`src/rtl/ab_guess_solver_if.sv`:
```
// ab_guess_solver_if: bundle between the automatic 1A2B guesser and the
// scoring datapath / game controller.
//   start        : begin a new game (driven by controller)
//   Anum, Bnum   : A/B score of the outstanding guess
//   score_valid  : Anum/Bnum valid
//   guess0..3    : current guess digits, guess0 most significant
//   guess_valid  : guess stable and awaiting a score
//   busy, solved, fail, try_count : game status
// master = the guesser, slave = the scoring/controller side.
interface ab_guess_solver_if;
  logic       start;
  logic [2:0] Anum;
  logic [2:0] Bnum;
  logic       score_valid;
  logic [3:0] guess0;
  logic [3:0] guess1;
  logic [3:0] guess2;
  logic [3:0] guess3;
  logic       guess_valid;
  logic       busy;
  logic       solved;
  logic       fail;
  logic [3:0] try_count;

  modport master (
    input  start, Anum, Bnum, score_valid,
    output guess0, guess1, guess2, guess3, guess_valid, busy, solved, fail, try_count
  );

  modport slave (
    output start, Anum, Bnum, score_valid,
    input  guess0, guess1, guess2, guess3, guess_valid, busy, solved, fail, try_count
  );
endinterface

```
`src/rtl/ab_guess_solver.sv`:
```
// ab_guess_solver: automatic guessing player for 1A2B (bulls and cows).
// Walks a base-10 odometer over 0000..9999 one candidate per cycle and issues
// the lowest candidate with distinct digits that reproduces every stored score.
// Ports:
//   clka  : clock, all state changes on the falling edge
//   reset : asynchronous active-high clear
//   bus   : ab_guess_solver_if.master (start, score in; guess and status out)
module ab_guess_solver #(
  parameter int unsigned MAX_TRIES = 10
) (
  input  logic              clka,
  input  logic              reset,
  ab_guess_solver_if.master bus
);

  localparam int unsigned DIG_W   = 4;
  localparam int unsigned SCORE_W = 3;
  localparam int unsigned CNT_W   = 4;

  typedef enum logic [2:0] {S_IDLE, S_SEARCH, S_WAIT, S_DONE, S_FAIL} state_t;
  // Index 0 is the most significant digit (c0 / guess0), index 3 the least.
  typedef logic [3:0][DIG_W-1:0] digits_t;

  // {A, B} score of x against y.
  function automatic logic [2*SCORE_W-1:0] score_f(input digits_t x, input digits_t y);
    logic [SCORE_W-1:0] a;
    logic [SCORE_W-1:0] b;
    logic               hit;
    a = '0;
    b = '0;
    for (int i = 0; i < 4; i++) begin
      if (x[i] == y[i]) a = a + SCORE_W'(1);
      hit = 1'b0;
      for (int j = 0; j < 4; j++) begin
        if (j != i && x[i] == y[j]) hit = 1'b1;
      end
      if (hit) b = b + SCORE_W'(1);
    end
    return {a, b};
  endfunction

  function automatic logic distinct_f(input digits_t x);
    logic ok;
    ok = 1'b1;
    for (int i = 0; i < 4; i++) begin
      for (int j = i + 1; j < 4; j++) begin
        if (x[i] == x[j]) ok = 1'b0;
      end
    end
    return ok;
  endfunction

  // Decimal odometer step; 9999 wraps to 0000.
  function automatic digits_t incr_f(input digits_t x);
    digits_t r;
    logic    carry;
    r     = x;
    carry = 1'b1;
    for (int i = 3; i >= 0; i--) begin
      if (carry) begin
        if (r[i] == DIG_W'(9)) begin
          r[i] = '0;
        end else begin
          r[i]  = r[i] + DIG_W'(1);
          carry = 1'b0;
        end
      end
    end
    return r;
  endfunction

  state_t             state_q, state_d;
  digits_t            cand_q, cand_d;
  digits_t            guess_q, guess_d;
  logic               guess_valid_q, guess_valid_d;
  logic               busy_q, busy_d;
  logic               solved_q, solved_d;
  logic               fail_q, fail_d;
  logic [CNT_W-1:0]   try_count_q, try_count_d;
  digits_t            hist_g_q [MAX_TRIES];
  digits_t            hist_g_d [MAX_TRIES];
  logic [SCORE_W-1:0] hist_a_q [MAX_TRIES];
  logic [SCORE_W-1:0] hist_a_d [MAX_TRIES];
  logic [SCORE_W-1:0] hist_b_q [MAX_TRIES];
  logic [SCORE_W-1:0] hist_b_d [MAX_TRIES];
  logic               accept_c;

  // Candidate must have distinct digits and match every valid history entry.
  always_comb begin
    accept_c = distinct_f(cand_q);
    for (int unsigned k = 0; k < MAX_TRIES; k++) begin
      if (k < 32'(try_count_q) &&
          score_f(cand_q, hist_g_q[k]) != {hist_a_q[k], hist_b_q[k]}) begin
        accept_c = 1'b0;
      end
    end
  end

  // Next-state and next-output logic.
  always_comb begin
    state_d     = state_q;
    cand_d      = cand_q;
    guess_d     = guess_q;
    solved_d    = solved_q;
    fail_d      = fail_q;
    try_count_d = try_count_q;
    hist_g_d    = hist_g_q;
    hist_a_d    = hist_a_q;
    hist_b_d    = hist_b_q;

    case (state_q)
      S_SEARCH: begin
        if (accept_c) begin
          guess_d = cand_q;
          state_d = S_WAIT;
        end else if (cand_q == {4{DIG_W'(9)}}) begin
          fail_d  = 1'b1;
          state_d = S_FAIL;
        end else begin
          cand_d = incr_f(cand_q);
        end
      end
      S_WAIT: begin
        if (bus.score_valid) begin
          if (bus.Anum == SCORE_W'(4)) begin
            solved_d = 1'b1;
            state_d  = S_DONE;
          end else begin
            for (int unsigned k = 0; k < MAX_TRIES; k++) begin
              if (k == 32'(try_count_q)) begin
                hist_g_d[k] = guess_q;
                hist_a_d[k] = bus.Anum;
                hist_b_d[k] = bus.Bnum;
              end
            end
            try_count_d = try_count_q + CNT_W'(1);
            if (try_count_d == CNT_W'(MAX_TRIES)) begin
              fail_d  = 1'b1;
              state_d = S_FAIL;
            end else begin
              cand_d  = incr_f(cand_q);
              state_d = S_SEARCH;
            end
          end
        end
      end
      S_IDLE, S_DONE, S_FAIL: ;
      default: state_d = S_IDLE;
    endcase

    // A new game overrides whatever else happened this cycle.
    if (bus.start) begin
      state_d     = S_SEARCH;
      cand_d      = '0;
      solved_d    = 1'b0;
      fail_d      = 1'b0;
      try_count_d = '0;
      hist_g_d    = '{default: '0};
      hist_a_d    = '{default: '0};
      hist_b_d    = '{default: '0};
    end

    guess_valid_d = (state_d == S_WAIT);
    busy_d        = (state_d == S_SEARCH) || (state_d == S_WAIT);
  end

  // State and output registers, falling-edge clocked.
  always_ff @(negedge clka or posedge reset) begin
    if (reset) begin
      state_q       <= S_IDLE;
      cand_q        <= '0;
      guess_q       <= '0;
      guess_valid_q <= 1'b0;
      busy_q        <= 1'b0;
      solved_q      <= 1'b0;
      fail_q        <= 1'b0;
      try_count_q   <= '0;
      hist_g_q      <= '{default: '0};
      hist_a_q      <= '{default: '0};
      hist_b_q      <= '{default: '0};
    end else begin
      state_q       <= state_d;
      cand_q        <= cand_d;
      guess_q       <= guess_d;
      guess_valid_q <= guess_valid_d;
      busy_q        <= busy_d;
      solved_q      <= solved_d;
      fail_q        <= fail_d;
      try_count_q   <= try_count_d;
      hist_g_q      <= hist_g_d;
      hist_a_q      <= hist_a_d;
      hist_b_q      <= hist_b_d;
    end
  end

  assign bus.guess0      = guess_q[0];
  assign bus.guess1      = guess_q[1];
  assign bus.guess2      = guess_q[2];
  assign bus.guess3      = guess_q[3];
  assign bus.guess_valid = guess_valid_q;
  assign bus.busy        = busy_q;
  assign bus.solved      = solved_q;
  assign bus.fail        = fail_q;
  assign bus.try_count   = try_count_q;

endmodule

```
`src/flat_wrapper.sv`:
```
// flat-port wrapper written by rule: the top's interface ports become plain ports
module ab_guess_solver_flat 
#(
  parameter int unsigned MAX_TRIES = 10
)
  (clka, reset, bus_start, bus_Anum, bus_Bnum, bus_score_valid, bus_guess0, bus_guess1, bus_guess2, bus_guess3, bus_guess_valid, bus_busy, bus_solved, bus_fail, bus_try_count);
  ab_guess_solver_if bus_i ();
  input  logic clka;
  input  logic reset;
  input wire logic [$bits(bus_i.start)-1:0] bus_start;
  input wire logic [$bits(bus_i.Anum)-1:0] bus_Anum;
  input wire logic [$bits(bus_i.Bnum)-1:0] bus_Bnum;
  input wire logic [$bits(bus_i.score_valid)-1:0] bus_score_valid;
  output wire logic [$bits(bus_i.guess0)-1:0] bus_guess0;
  output wire logic [$bits(bus_i.guess1)-1:0] bus_guess1;
  output wire logic [$bits(bus_i.guess2)-1:0] bus_guess2;
  output wire logic [$bits(bus_i.guess3)-1:0] bus_guess3;
  output wire logic [$bits(bus_i.guess_valid)-1:0] bus_guess_valid;
  output wire logic [$bits(bus_i.busy)-1:0] bus_busy;
  output wire logic [$bits(bus_i.solved)-1:0] bus_solved;
  output wire logic [$bits(bus_i.fail)-1:0] bus_fail;
  output wire logic [$bits(bus_i.try_count)-1:0] bus_try_count;
  assign bus_i.start = bus_start;
  assign bus_i.Anum = bus_Anum;
  assign bus_i.Bnum = bus_Bnum;
  assign bus_i.score_valid = bus_score_valid;
  assign bus_guess0 = bus_i.guess0;
  assign bus_guess1 = bus_i.guess1;
  assign bus_guess2 = bus_i.guess2;
  assign bus_guess3 = bus_i.guess3;
  assign bus_guess_valid = bus_i.guess_valid;
  assign bus_busy = bus_i.busy;
  assign bus_solved = bus_i.solved;
  assign bus_fail = bus_i.fail;
  assign bus_try_count = bus_i.try_count;
  ab_guess_solver #(.MAX_TRIES(MAX_TRIES)) u_core (.clka(clka), .reset(reset), .bus(bus_i));
endmodule
```
`config.mk`:
```
export PLATFORM = ihp-sg13g2
export DESIGN_NAME = ab_guess_solver_flat
export DESIGN_NICKNAME = d
export VERILOG_FILES = /design/src/rtl/ab_guess_solver_if.sv /design/src/rtl/ab_guess_solver.sv /design/src/flat_wrapper.sv
export SDC_FILE = /design/constraint.sdc
export NUM_CORES = 1
export LEC_CHECK = 0
export BUFFER_PORTS_ARGS = -buffer_cell sg13g2_buf_2
export CAP_MARGIN = 10
export CORE_UTILIZATION = 40
export DETAILED_ROUTE_END_ITERATION = 16
export PLACE_DENSITY = 0.58
export SETUP_SLACK_MARGIN = 0.4
export SYNTH_ARGS = -nofsm -noshare
export SYNTH_HDL_FRONTEND = slang
export SYNTH_SLANG_ARGS = --single-unit
```
`constraint.sdc`:
```
create_clock -name clka -period 5.8 [get_ports clka]
set_input_delay 0.29 -clock clka [delete_from_list [all_inputs] [get_ports clka]]
set_output_delay 0.29 -clock clka [all_outputs]
set_load 0.05 [all_outputs]
```
==> results_dict.tcl, run 1 <==
set metrics [dict create \
    crit_path_end "u_core.hist_g_q[70]" \
    cts_hold_buf 0 \
    synth-main-ff-cell "dfrbpq_1" \
    worstSetupEndpointType "register" \
    io_buffers 33 \
    drtAntennaViolNets 0 \
    post-route-drc-count 0 \
    first_pass_iters 7 \
    yosysMostFrequentCell "xor2_1" \
    drt_wl_total_um 102000 \
    initial_utilization_pct 40.5 \
    clock_path_buffers 3 \
    grt_pass1_vias 19400 \
    crit_cells 9 \
    power.leakage_nw 3730 \
    cts_setup_buffers 0 \
    crit_family "buffers and inverters" \
    core-area_um2 99500 \
    synth_top_cell_by_area "dfrbpq_1" \
    crit_chain "buf_2 -> inv_1 -> nor3_1 -> buf_1 -> nor4_1 -> buf_1 -> a21oi_1 -> buf_2 -> mux2_1" \
    crit_type "in2reg" \
    reg2reg_from "u_core.cand_q[9]" \
    h-tree-depth 3 \
    wl_per_cell_um 34.1 \
    setup.worst_path.start "bus_Anum[2]" \
    finalWorstSetupSlack_ns 0.940 \
    crit_slowest_cell "a21oi_1" \
    rsz0062_at_grt "no" \
    arrival_ns 2.14 \
    hold_path_class "reg2reg" \
    critPathMaxFanout 8 \
    cts_num_sinks 263 \
    rows 83 \
    fin_util_pct 42.9 \
    die_w_um 353 \
    setup_viol 0 \
    dieArea_um2 124000 \
    ys_top_cells_by_count "418 x xor2_1, 412 x nand2_1, 324 x xnor2_1" \
    relSlewSlack_pct 69.8 \
    crit_buf_inv 5 \
    synth_top_area_share_pct 31.9 \
    ys_seq_elements 263 \
    num_tap_cells 0 \
    drive_gt1_share_pct 4.00 \
    outcome "finished clean" \
    fin_worst_skew_ns 0.0144 \
    grt.total_usage_pct 10.6 \
    ys_seq_area_share_pct 31.9 \
    synth_area_leaders "dfrbpq_1 32%, xor2_1 15%, xnor2_1 12%" \
    syn_area_per_cell_um2 14.4 \
    required_ns 3.08 \
    num_vias 19800 \
    reg2reg_to "u_core.bus.guess0[1]" \
    r2r_slack_ns 1.54 \
    cts_inserted_buffers 42 \
    clk_latency_ns 0.32 \
    gr-total-overflow 0 \
    worstSetupStartpointType "input port" \
    grt_pass1_wl_um 152000 \
    syn_to_final_growth_pct 5.88 \
    max_stage_delay_ns 0.45 \
    final_nets 3001 \
    power.density_nw_per_um2 184 \
    n_antenna_cell 0 \
    grt_max_degree 9 \
    worstRegToRegCells 18 \
    first_iter_violations 1521 \
    worstMarginPinSlew_ns 0.756 \
    synth_warnings 1 \
    slew_viol_final 0 \
    grt_antenna_before_repair 0 \
    place_ws_ns 0.698 \
    drv_fanout 0 \
    hold_viol_final 0 \
    cts_resized 0 \
    path_clk_slew_ns 0.02 \
    syn-num-nets 2807 \
    die-height_um 353 \
    cts_tree "done" \
    postSynthCellCount 2797 \
    tns_ns 0 \
    cap_violations 0 \
    dp_hpwl_um 75600 \
    synth_area_um2 40300 \
    viasPerCell 6.61 \
    root_buffer "buf_16" \
    io_pins 34 \
    irDropWorstVdd_mv 5.20 \
    ys_types 33 \
    place_congestion 0.505 \
]
## layout by cell type (no fill, tap or decap), types with 4 or more instances in the layout
cell type,netlist,layout
xor2_1,418,418
nand2_1,412,412
xnor2_1,324,324
inv_1,39,301
buf_1,322,264
dfrbpq_1,263,263
a21oi_1,214,214
nand4_1,100,100
nor4_1,95,95
nor2_1,69,69
mux2_1,62,62
o21ai_1,59,59
nand3_1,52,52
buf_16,1,49
nor2b_1,47,47
buf_2,40,41
nor3_1,34,34
and2_1,24,24
a221oi_1,22,22
nor4_2,21,21
or3_1,20,20
a22oi_1,18,18
nand2b_1,16,16
or2_1,15,15
a21o_1,15,15
nand3b_1,14,14
and3_1,9,9
and4_1,7,7
nor3_2,4,4
## worst min-delay path by stage
stage	startpoint	endpoint	slack (ns)	depth (start not counted)
floorplan	u_core.hist_a_q[4]	u_core.hist_a_q[4]	0.28	2
global placement	u_core.hist_b_q[8]	u_core.hist_b_q[8]	0.29	2
detailed placement	u_core.bus.solved	u_core.bus.solved	0.28	2
CTS	u_core.bus.solved	u_core.bus.solved	0.29	2
global route	u_core.hist_b_q[0]	u_core.hist_b_q[0]	0.32	2
finish	u_core.bus.solved	u_core.bus.solved	0.29	2
## stage by stage
| step | instance area [um^2] | power, mW | hold slack (ns) | cells |
|---|---|---|---|---|
| finish | 42700 | 7.85 | 0.292 | 2997 |
| CTS | 42700 | 7.78 | 0.290 | 2997 |
| floorplan | 40300 | 5.18 | 0.278 | 2797 |
| global route | 42700 | 8.26 | 0.325 | 2997 |
| global placement | 39100 | 5.67 | 0.289 | 2685 |
| detailed placement | 39100 | 5.76 | 0.284 | 2685 |
## metal layers
metal   part of all wire (%)  vias to the layer above  track usage (%)  routed length [um]
Metal4                   6.8                       13             1.14                6920
Metal3                    45                      735             17.0               45600
Metal2                    48                     9341             25.2               49400
Metal5                  0.15                        -           0.0250                 150
Metal1                     -                     9712                -                   -
## area by class of cell
cell class	instances	area [um^2]
clock buffer	49	2220
clock inverter	264	1440
fill	6160	56800
inverter	38	212
multi-input combinational	2077	23700
sequential	263	12900
timing repair buffer	306	2300
## power breakdown
part | internal [mW] | switching [mW]
combinational | 1.19 | 1.67
clock | 1.37 | 0.873
sequential | 2.59 | 0.153
## worst reg2reg max path, stage delays in order (launching register included)
cell and delay, ns:
dfrbpq_1 0.40, buf_1 0.31, buf_1 0.28, buf_1 0.37, xnor2_1 0.18, nand4_1 0.17
and3_1 0.18, xnor2_1 0.15, nand3b_1 0.13, a21o_1 0.14, a221oi_1 0.28, a22oi_1 0.18
a21oi_1 0.11, and4_1 0.24, nand3b_1 0.28, buf_1 0.22, buf_1 0.18, buf_1 0.18
o21ai_1 0.14
## flip-flops by register name, summed over array words and instances (netlist names)
signal,flops
u_core.state_q,3
u_core.bus.solved,1
u_core.bus.guess0,4
u_core.cand_q,16
u_core.bus.fail,1
u_core.bus.guess3,4
u_core.hist_b_q,30
u_core.hist_g_q,160
u_core.bus.busy,1
u_core.bus.try_count,4
u_core.bus.guess_valid,1
u_core.bus.guess1,4
u_core.bus.guess2,4
u_core.hist_a_q,30
## logic make-up (layout without fill, tap and decap cells)
family                 count (synthesis)  count (layout)  share of synthesized area [%]
AND/OR/NAND/NOR                      942             942                           21.2
XOR/XNOR                             742             742                           26.7
buffers and inverters                457             657                           9.42
AO/OA/AOI/OAI                        331             331                           8.00
flip-flops                           263             263                           31.9
multiplexers                          62              62                           2.79
Note: power is estimated with default switching activity, not from simulation.
==> run 2: changes to the inputs <==
ABC_AREA = 1   (was default)
PLACE_DENSITY = 0.6   (was 0.58)
clock period = 4 ns   (was 5.8 ns; I/O delays follow)
==> results_dict.tcl, run 2 <==
set metrics [dict create \
    num_tap_cells 0 \
    ys_top_cells_by_count "494 x nand2_1, 459 x xnor2_1, 263 x dfrbpq_1" \
    power.leakage_nw 3990 \
    grt_max_degree 9 \
    final_cells 3239 \
    worstSetupStartpointType "input port" \
    ys_seq_elements 263 \
    hold_path_class "reg2reg" \
    reg2reg_to "u_core.cand_q[4]" \
    period_needed_ns 3.35 \
    ys_types 31 \
    grt_pass1_wl_um 145000 \
    top_regs "u_core.hist_g_q (160), u_core.hist_a_q (30), u_core.hist_b_q (30)" \
    min_period_over_period_pct 83.7 \
    power.density_nw_per_um2 363 \
    io_buffers 33 \
    cts_num_sinks 263 \
    clk_latency_ns 0.32 \
    arrival_ns 1.53 \
    initial_utilization_pct 40.4 \
    grt_pass1_vias 19300 \
    r2r_slack_ns 0.68 \
    cts_tree "done" \
    num_vias 19800 \
    nFillCells 6512 \
    setup_viol 0 \
    final_cell_mix "494 x nand2_1, 459 x xnor2_1, 393 x inv_1, 255 x buf_1, 254 x dfrbpq_1" \
    hold_ws_ns 0.286 \
    syn_to_final_growth_pct 2.88 \
    drtAntennaViolNets 0 \
    hold_viol_final 0 \
    regMostFlops "u_core.hist_g_q" \
    root_buffer "buf_16" \
    fin_util_pct 41.6 \
    place_congestion 0.494 \
    drt_wl_total_um 96500 \
    worstMarginPinSlew_ns 0.527 \
    die-height_um 359 \
    clock_path_buffers 3 \
    setup.worst_path.start "bus_Anum[2]" \
    total_power_mw 15.6 \
    viasPerCell 6.11 \
    drive_gt1_share_pct 9.63 \
    synth_area_um2 41900 \
    largest_reg_flops 160 \
    die_w_um 359 \
    cts_inserted_buffers 42 \
    synth_area_leaders "dfrbpq_1 31%, xnor2_1 16%, xor2_1 8.6%" \
    first_iter_violations 1466 \
    dp.cells 2927 \
    first_pass_iters 7 \
    max_freq_mhz 301 \
    core-area_um2 104000 \
    required_ns 2.18 \
    gr-total-overflow 0 \
    n_antenna_cell 0 \
    rows 85 \
    crit_type "in2reg" \
    outcome "finished clean" \
    grt.total_usage_pct 9.76 \
    grt_antenna_before_repair 0 \
    h-tree-depth 3 \
    synth_top_cell_by_area "dfrbpq_1" \
    crit_path_end "u_core.hist_g_q[91]" \
    slew_viol_final 0 \
    syn-num-nets 2937 \
    post-route-drc-count 0 \
    rsz0062_at_grt "no" \
    synth_top_area_share_pct 30.7 \
    drv_fanout 0 \
    postSynthCellCount 2927 \
    io_pins 34 \
    irDropWorstVdd_mv 16.3 \
    synth-main-ff-cell "dfrbpq_1" \
    dp_hpwl_um 72500 \
    worstSetupEndpointType "register" \
    cap_violations 0 \
    fin_worst_skew_ns 0.0184 \
    wl_per_cell_um 29.8 \
    final_nets 3243 \
    relSlewSlack_pct 79.0 \
    ys_seq_area_share_pct 30.7 \
    worstRegToRegCells 24 \
    tns_ns 0 \
    layout_commonest_cell "nand2_1" \
    path_clk_slew_ns 0.03 \
    yosysMostFrequentCell "nand2_1" \
    synth_warnings 1 \
    syn_area_per_cell_um2 14.3 \
    critPathMaxFanout 8 \
    cts_setup_buffers 0 \
    reg2reg_from "u_core.cand_q[4]" \
    dieArea_um2 129000 \
]
[run 2: cells by family (layout without fill, tap and decap cells)]
logic type,after synthesis,count (layout),synth area share [%]
XOR/XNOR,708,708,24.5
flip-flops,263,263,30.7
buffers and inverters,493,805,14.7
AO/OA/AOI/OAI,302,302,6.56
AND/OR/NAND/NOR,1161,1161,23.5
[run 2: final cells by class]
class | instances | area, um^2 | area share [%]
multi-input combinational | 2171 | 22900 | 53.1
sequential | 263 | 12900 | 29.9
timing repair buffer | 357 | 2930 | 6.79
clock buffer | 49 | 2220 | 5.15
clock inverter | 264 | 1440 | 3.33
inverter | 135 | 753 | 1.75
[run 2: stage by stage]
stage | worst slack [ns] | cell area, um^2
floorplan | 0.438 | 41900
global placement | 0.378 | 39400
detailed placement | 0.343 | 39500
CTS | 0.572 | 43100
global route | 0.401 | 43100
finish | 0.650 | 43100
[run 2: per-layer routing]
layer   wire length [um]  GRT usage (%)  share of wire, %
Metal5                83              0             0.086
Metal4              6150          0.531               6.4
Metal3             42200           15.4                44
Metal2             48000           23.8                50
[run 2: worst min path at each step]
stage | from | end | slack (ns) | cells past startpoint
2_1_floorplan | u_core.hist_a_q[16] | u_core.hist_a_q[16] | 0.27 | 2
3_3_place_gp | u_core.bus.fail | u_core.bus.fail | 0.28 | 2
3_5_place_dp | u_core.bus.fail | u_core.bus.fail | 0.28 | 2
4_1_cts | u_core.bus.fail | u_core.bus.fail | 0.28 | 2
5_1_grt | u_core.bus.fail | u_core.bus.fail | 0.31 | 2
6_report | u_core.bus.fail | u_core.bus.fail | 0.29 | 2
[run 2: what timing repair did]
item	4_1_cts	5_1_grt
endpoints found under the setup margin	0	21
resized for setup	0	14
hold buffers	0	0
[run 2: power breakdown]
part           internal [mW]  total (mW)  switching [mW]
clock                   1.99        3.27            1.28
combinational           3.20        7.74            4.54
sequential              4.12        4.64           0.520
total                   9.31        15.6            6.33
[run 2: worst max-delay path: stages]
cell     delay [ns]
buf_2          0.05
inv_1          0.04
nor3_1         0.21
nor2_1         0.12
buf_1          0.20
a21oi_1        0.10
buf_2          0.15
buf_1          0.10
buf_1          0.14
buf_1          0.10
nand2_1        0.05
o21ai_1        0.05
==> run 3: changes to the inputs <==
PLACE_DENSITY = 0.58   (was 0.6)
clock period = 3.3 ns   (was 4 ns; I/O delays follow)
==> results_dict.tcl, run 3 (synthesized netlist as in run 2, its figures left out) <==
set metrics [dict create \
    finalWorstSetupSlack_ns 0.482 \
    final_cell_mix "476 x nand2_1, 459 x xnor2_1, 392 x inv_1, 266 x buf_1, 249 x xor2_1" \
    max_stage_delay_ns 0.15 \
    syn_to_final_growth_pct 7.60 \
    wl_metal2_um 51200 \
    drv_fanout 0 \
    fin_worst_skew_ns 0.0148 \
    outcome "finished clean" \
    dp.cells 2961 \
    initial_utilization_pct 40.4 \
    rows 85 \
    die_w_um 359 \
    cts_num_sinks 263 \
    worstRegToRegCells 24 \
    hold_path_class "reg2reg" \
    path_clk_slew_ns 0.03 \
    tns_ns 0 \
    drtAntennaViolNets 0 \
    clock_path_buffers 3 \
    grt_antenna_before_repair 0 \
    root_buffer "buf_16" \
    num_tap_cells 0 \
    multiInputGateArea_um2 23000 \
    n_antenna_cell 0 \
    nFillCells 6440 \
    cap_violations 0 \
    gr-total-overflow 0 \
    cts_tree "done" \
    layout_commonest_cell "nand2_1" \
    total_power_mw 19.7 \
    power.leakage_nw 3900 \
    post-route-drc-count 0 \
    io_pins 34 \
    core-area_um2 104000 \
    min_path_cells 2 \
    crit_type "in2reg" \
    crit_cells 13 \
    hold_viol_final 0 \
    final_nets 3337 \
    grt.total_usage_pct 9.80 \
    first_pass_iters 5 \
    top_regs "u_core.hist_g_q (160), u_core.hist_a_q (30), u_core.hist_b_q (30)" \
    place_ws_ns 0.171 \
    crit_path_frequent_cell "buf_2" \
    cts_hold_buf 0 \
    power.density_nw_per_um2 437 \
    worstMarginPinSlew_ns 0.439 \
    crit_chain "buf_2 -> inv_1 -> nor3_2 -> nor2_1 -> buf_2 -> buf_1 -> nand4_1 -> nand2_1 -> inv_1 -> buf_1 -> buf_2 -> nand2_1 -> o21ai_1" \
    slew_viol_final 0 \
    drive_gt1_share_pct 13.1 \
    grt_pass1_vias 19000 \
    relSlewSlack_pct 82.5 \
    dp_hpwl_um 72500 \
    irDropWorstVdd_mv 14.6 \
    wl_per_cell_um 29.6 \
    required_ns 1.83 \
    rsz0062_at_grt "no" \
    dr_wl_metal3_um 42900 \
    place_congestion 0.496 \
    h-tree-depth 3 \
    worstSetupEndpointType "register" \
    cts_inserted_buffers 42 \
    first_iter_violations 1401 \
    regArea_um2 12900 \
    clk_latency_ns 0.32 \
    num_vias 19900 \
    grt_pass1_wl_um 145000 \
    final_cells 3333 \
    setup_viol 0 \
    die-height_um 359 \
    fin_util_pct 43.5 \
    dieArea_um2 129000 \
    grt_max_degree 9 \
    r2r_slack_ns 0.54 \
    crit_slowest_cell "buf_1" \
    drt_wl_total_um 98700 \
    crit_family "buffers and inverters" \
    worstSetupStartpointType "input port" \
    regMostFlops "u_core.hist_g_q" \
    metal4_length_um 4490 \
    largest_reg_flops 160 \
    arrival_ns 1.34 \
    critPathMaxFanout 8 \
    crit_buf_inv 7 \
    io_buffers 33 \
    viasPerCell 5.98 \
]
[run 3: power breakdown]
| part | internal, mW | switching [mW] |
|---|---|---|
| logic | 4.46 | 5.74 |
| registers | 4.99 | 0.578 |
| clock network | 2.41 | 1.53 |
[run 3: worst reg2reg max path: stages (launching register included)]
cell	delay, ns
dfrbpq_2	0.28
buf_8	0.14
buf_1	0.10
xor2_1	0.11
nor2_1	0.05
nand3_1	0.05
nand3_1	0.16
nand2_2	0.09
nand3_1	0.12
nand3_1	0.11
nand2_1	0.07
nand2_1	0.04
nand2_1	0.05
nor2_1	0.08
nand2_2	0.14
nand2_1	0.06
nand3_1	0.21
nand2_1	0.07
nand3_1	0.13
buf_2	0.12
nand2_2	0.03
nand2_2	0.12
nand3_1	0.16
nand2_2	0.08
nand2_2	0.05
[run 3: final timing paths]
kind	start	end
max	bus_Anum[2]	u_core.hist_g_q[120]
min	u_core.bus.fail	u_core.bus.fail
max reg2reg	u_core.cand_q[3]	u_core.cand_q[8]
min reg2reg	u_core.bus.fail	u_core.bus.fail
max in group asynchronous	reset	u_core.hist_g_q[55]
min in group asynchronous	reset	u_core.hist_a_q[25]
[run 3: timing repair]
item | CTS | global route
cloned | 0 | 0
setup buffers | 8 | 52
endpoints found under the setup margin | 35 | 36
resized for setup | 23 | 112
pin swaps | 0 | 30
[run 3: final cells by class]
type	instances	area share [%]
Multi-Input combinational cell	2171	51.1
Sequential cell	263	28.6
Timing Repair Buffer	451	10.5
Clock buffer	49	4.93
Clock inverter	264	3.18
Inverter	135	1.69
[run 3: per-stage QoR]
step,hold slack (ns),area [um^2]
2_1_floorplan,0.268,42000
3_3_place_gp,0.278,40200
3_5_place_dp,0.276,40200
4_1_cts,0.287,44000
5_1_grt,0.299,45100
6_report,0.281,45100
[run 3: routing by layer]
layer / vias up / part of all wire (%) / track usage (%)
Metal1: 10100 / - / -
Metal2: 9167 / 52 / 24.1
Metal3: 634 / 44 / 15.5
Metal4: 6 / 4.5 / 0.384
Metal5: - / 0.022 / 0
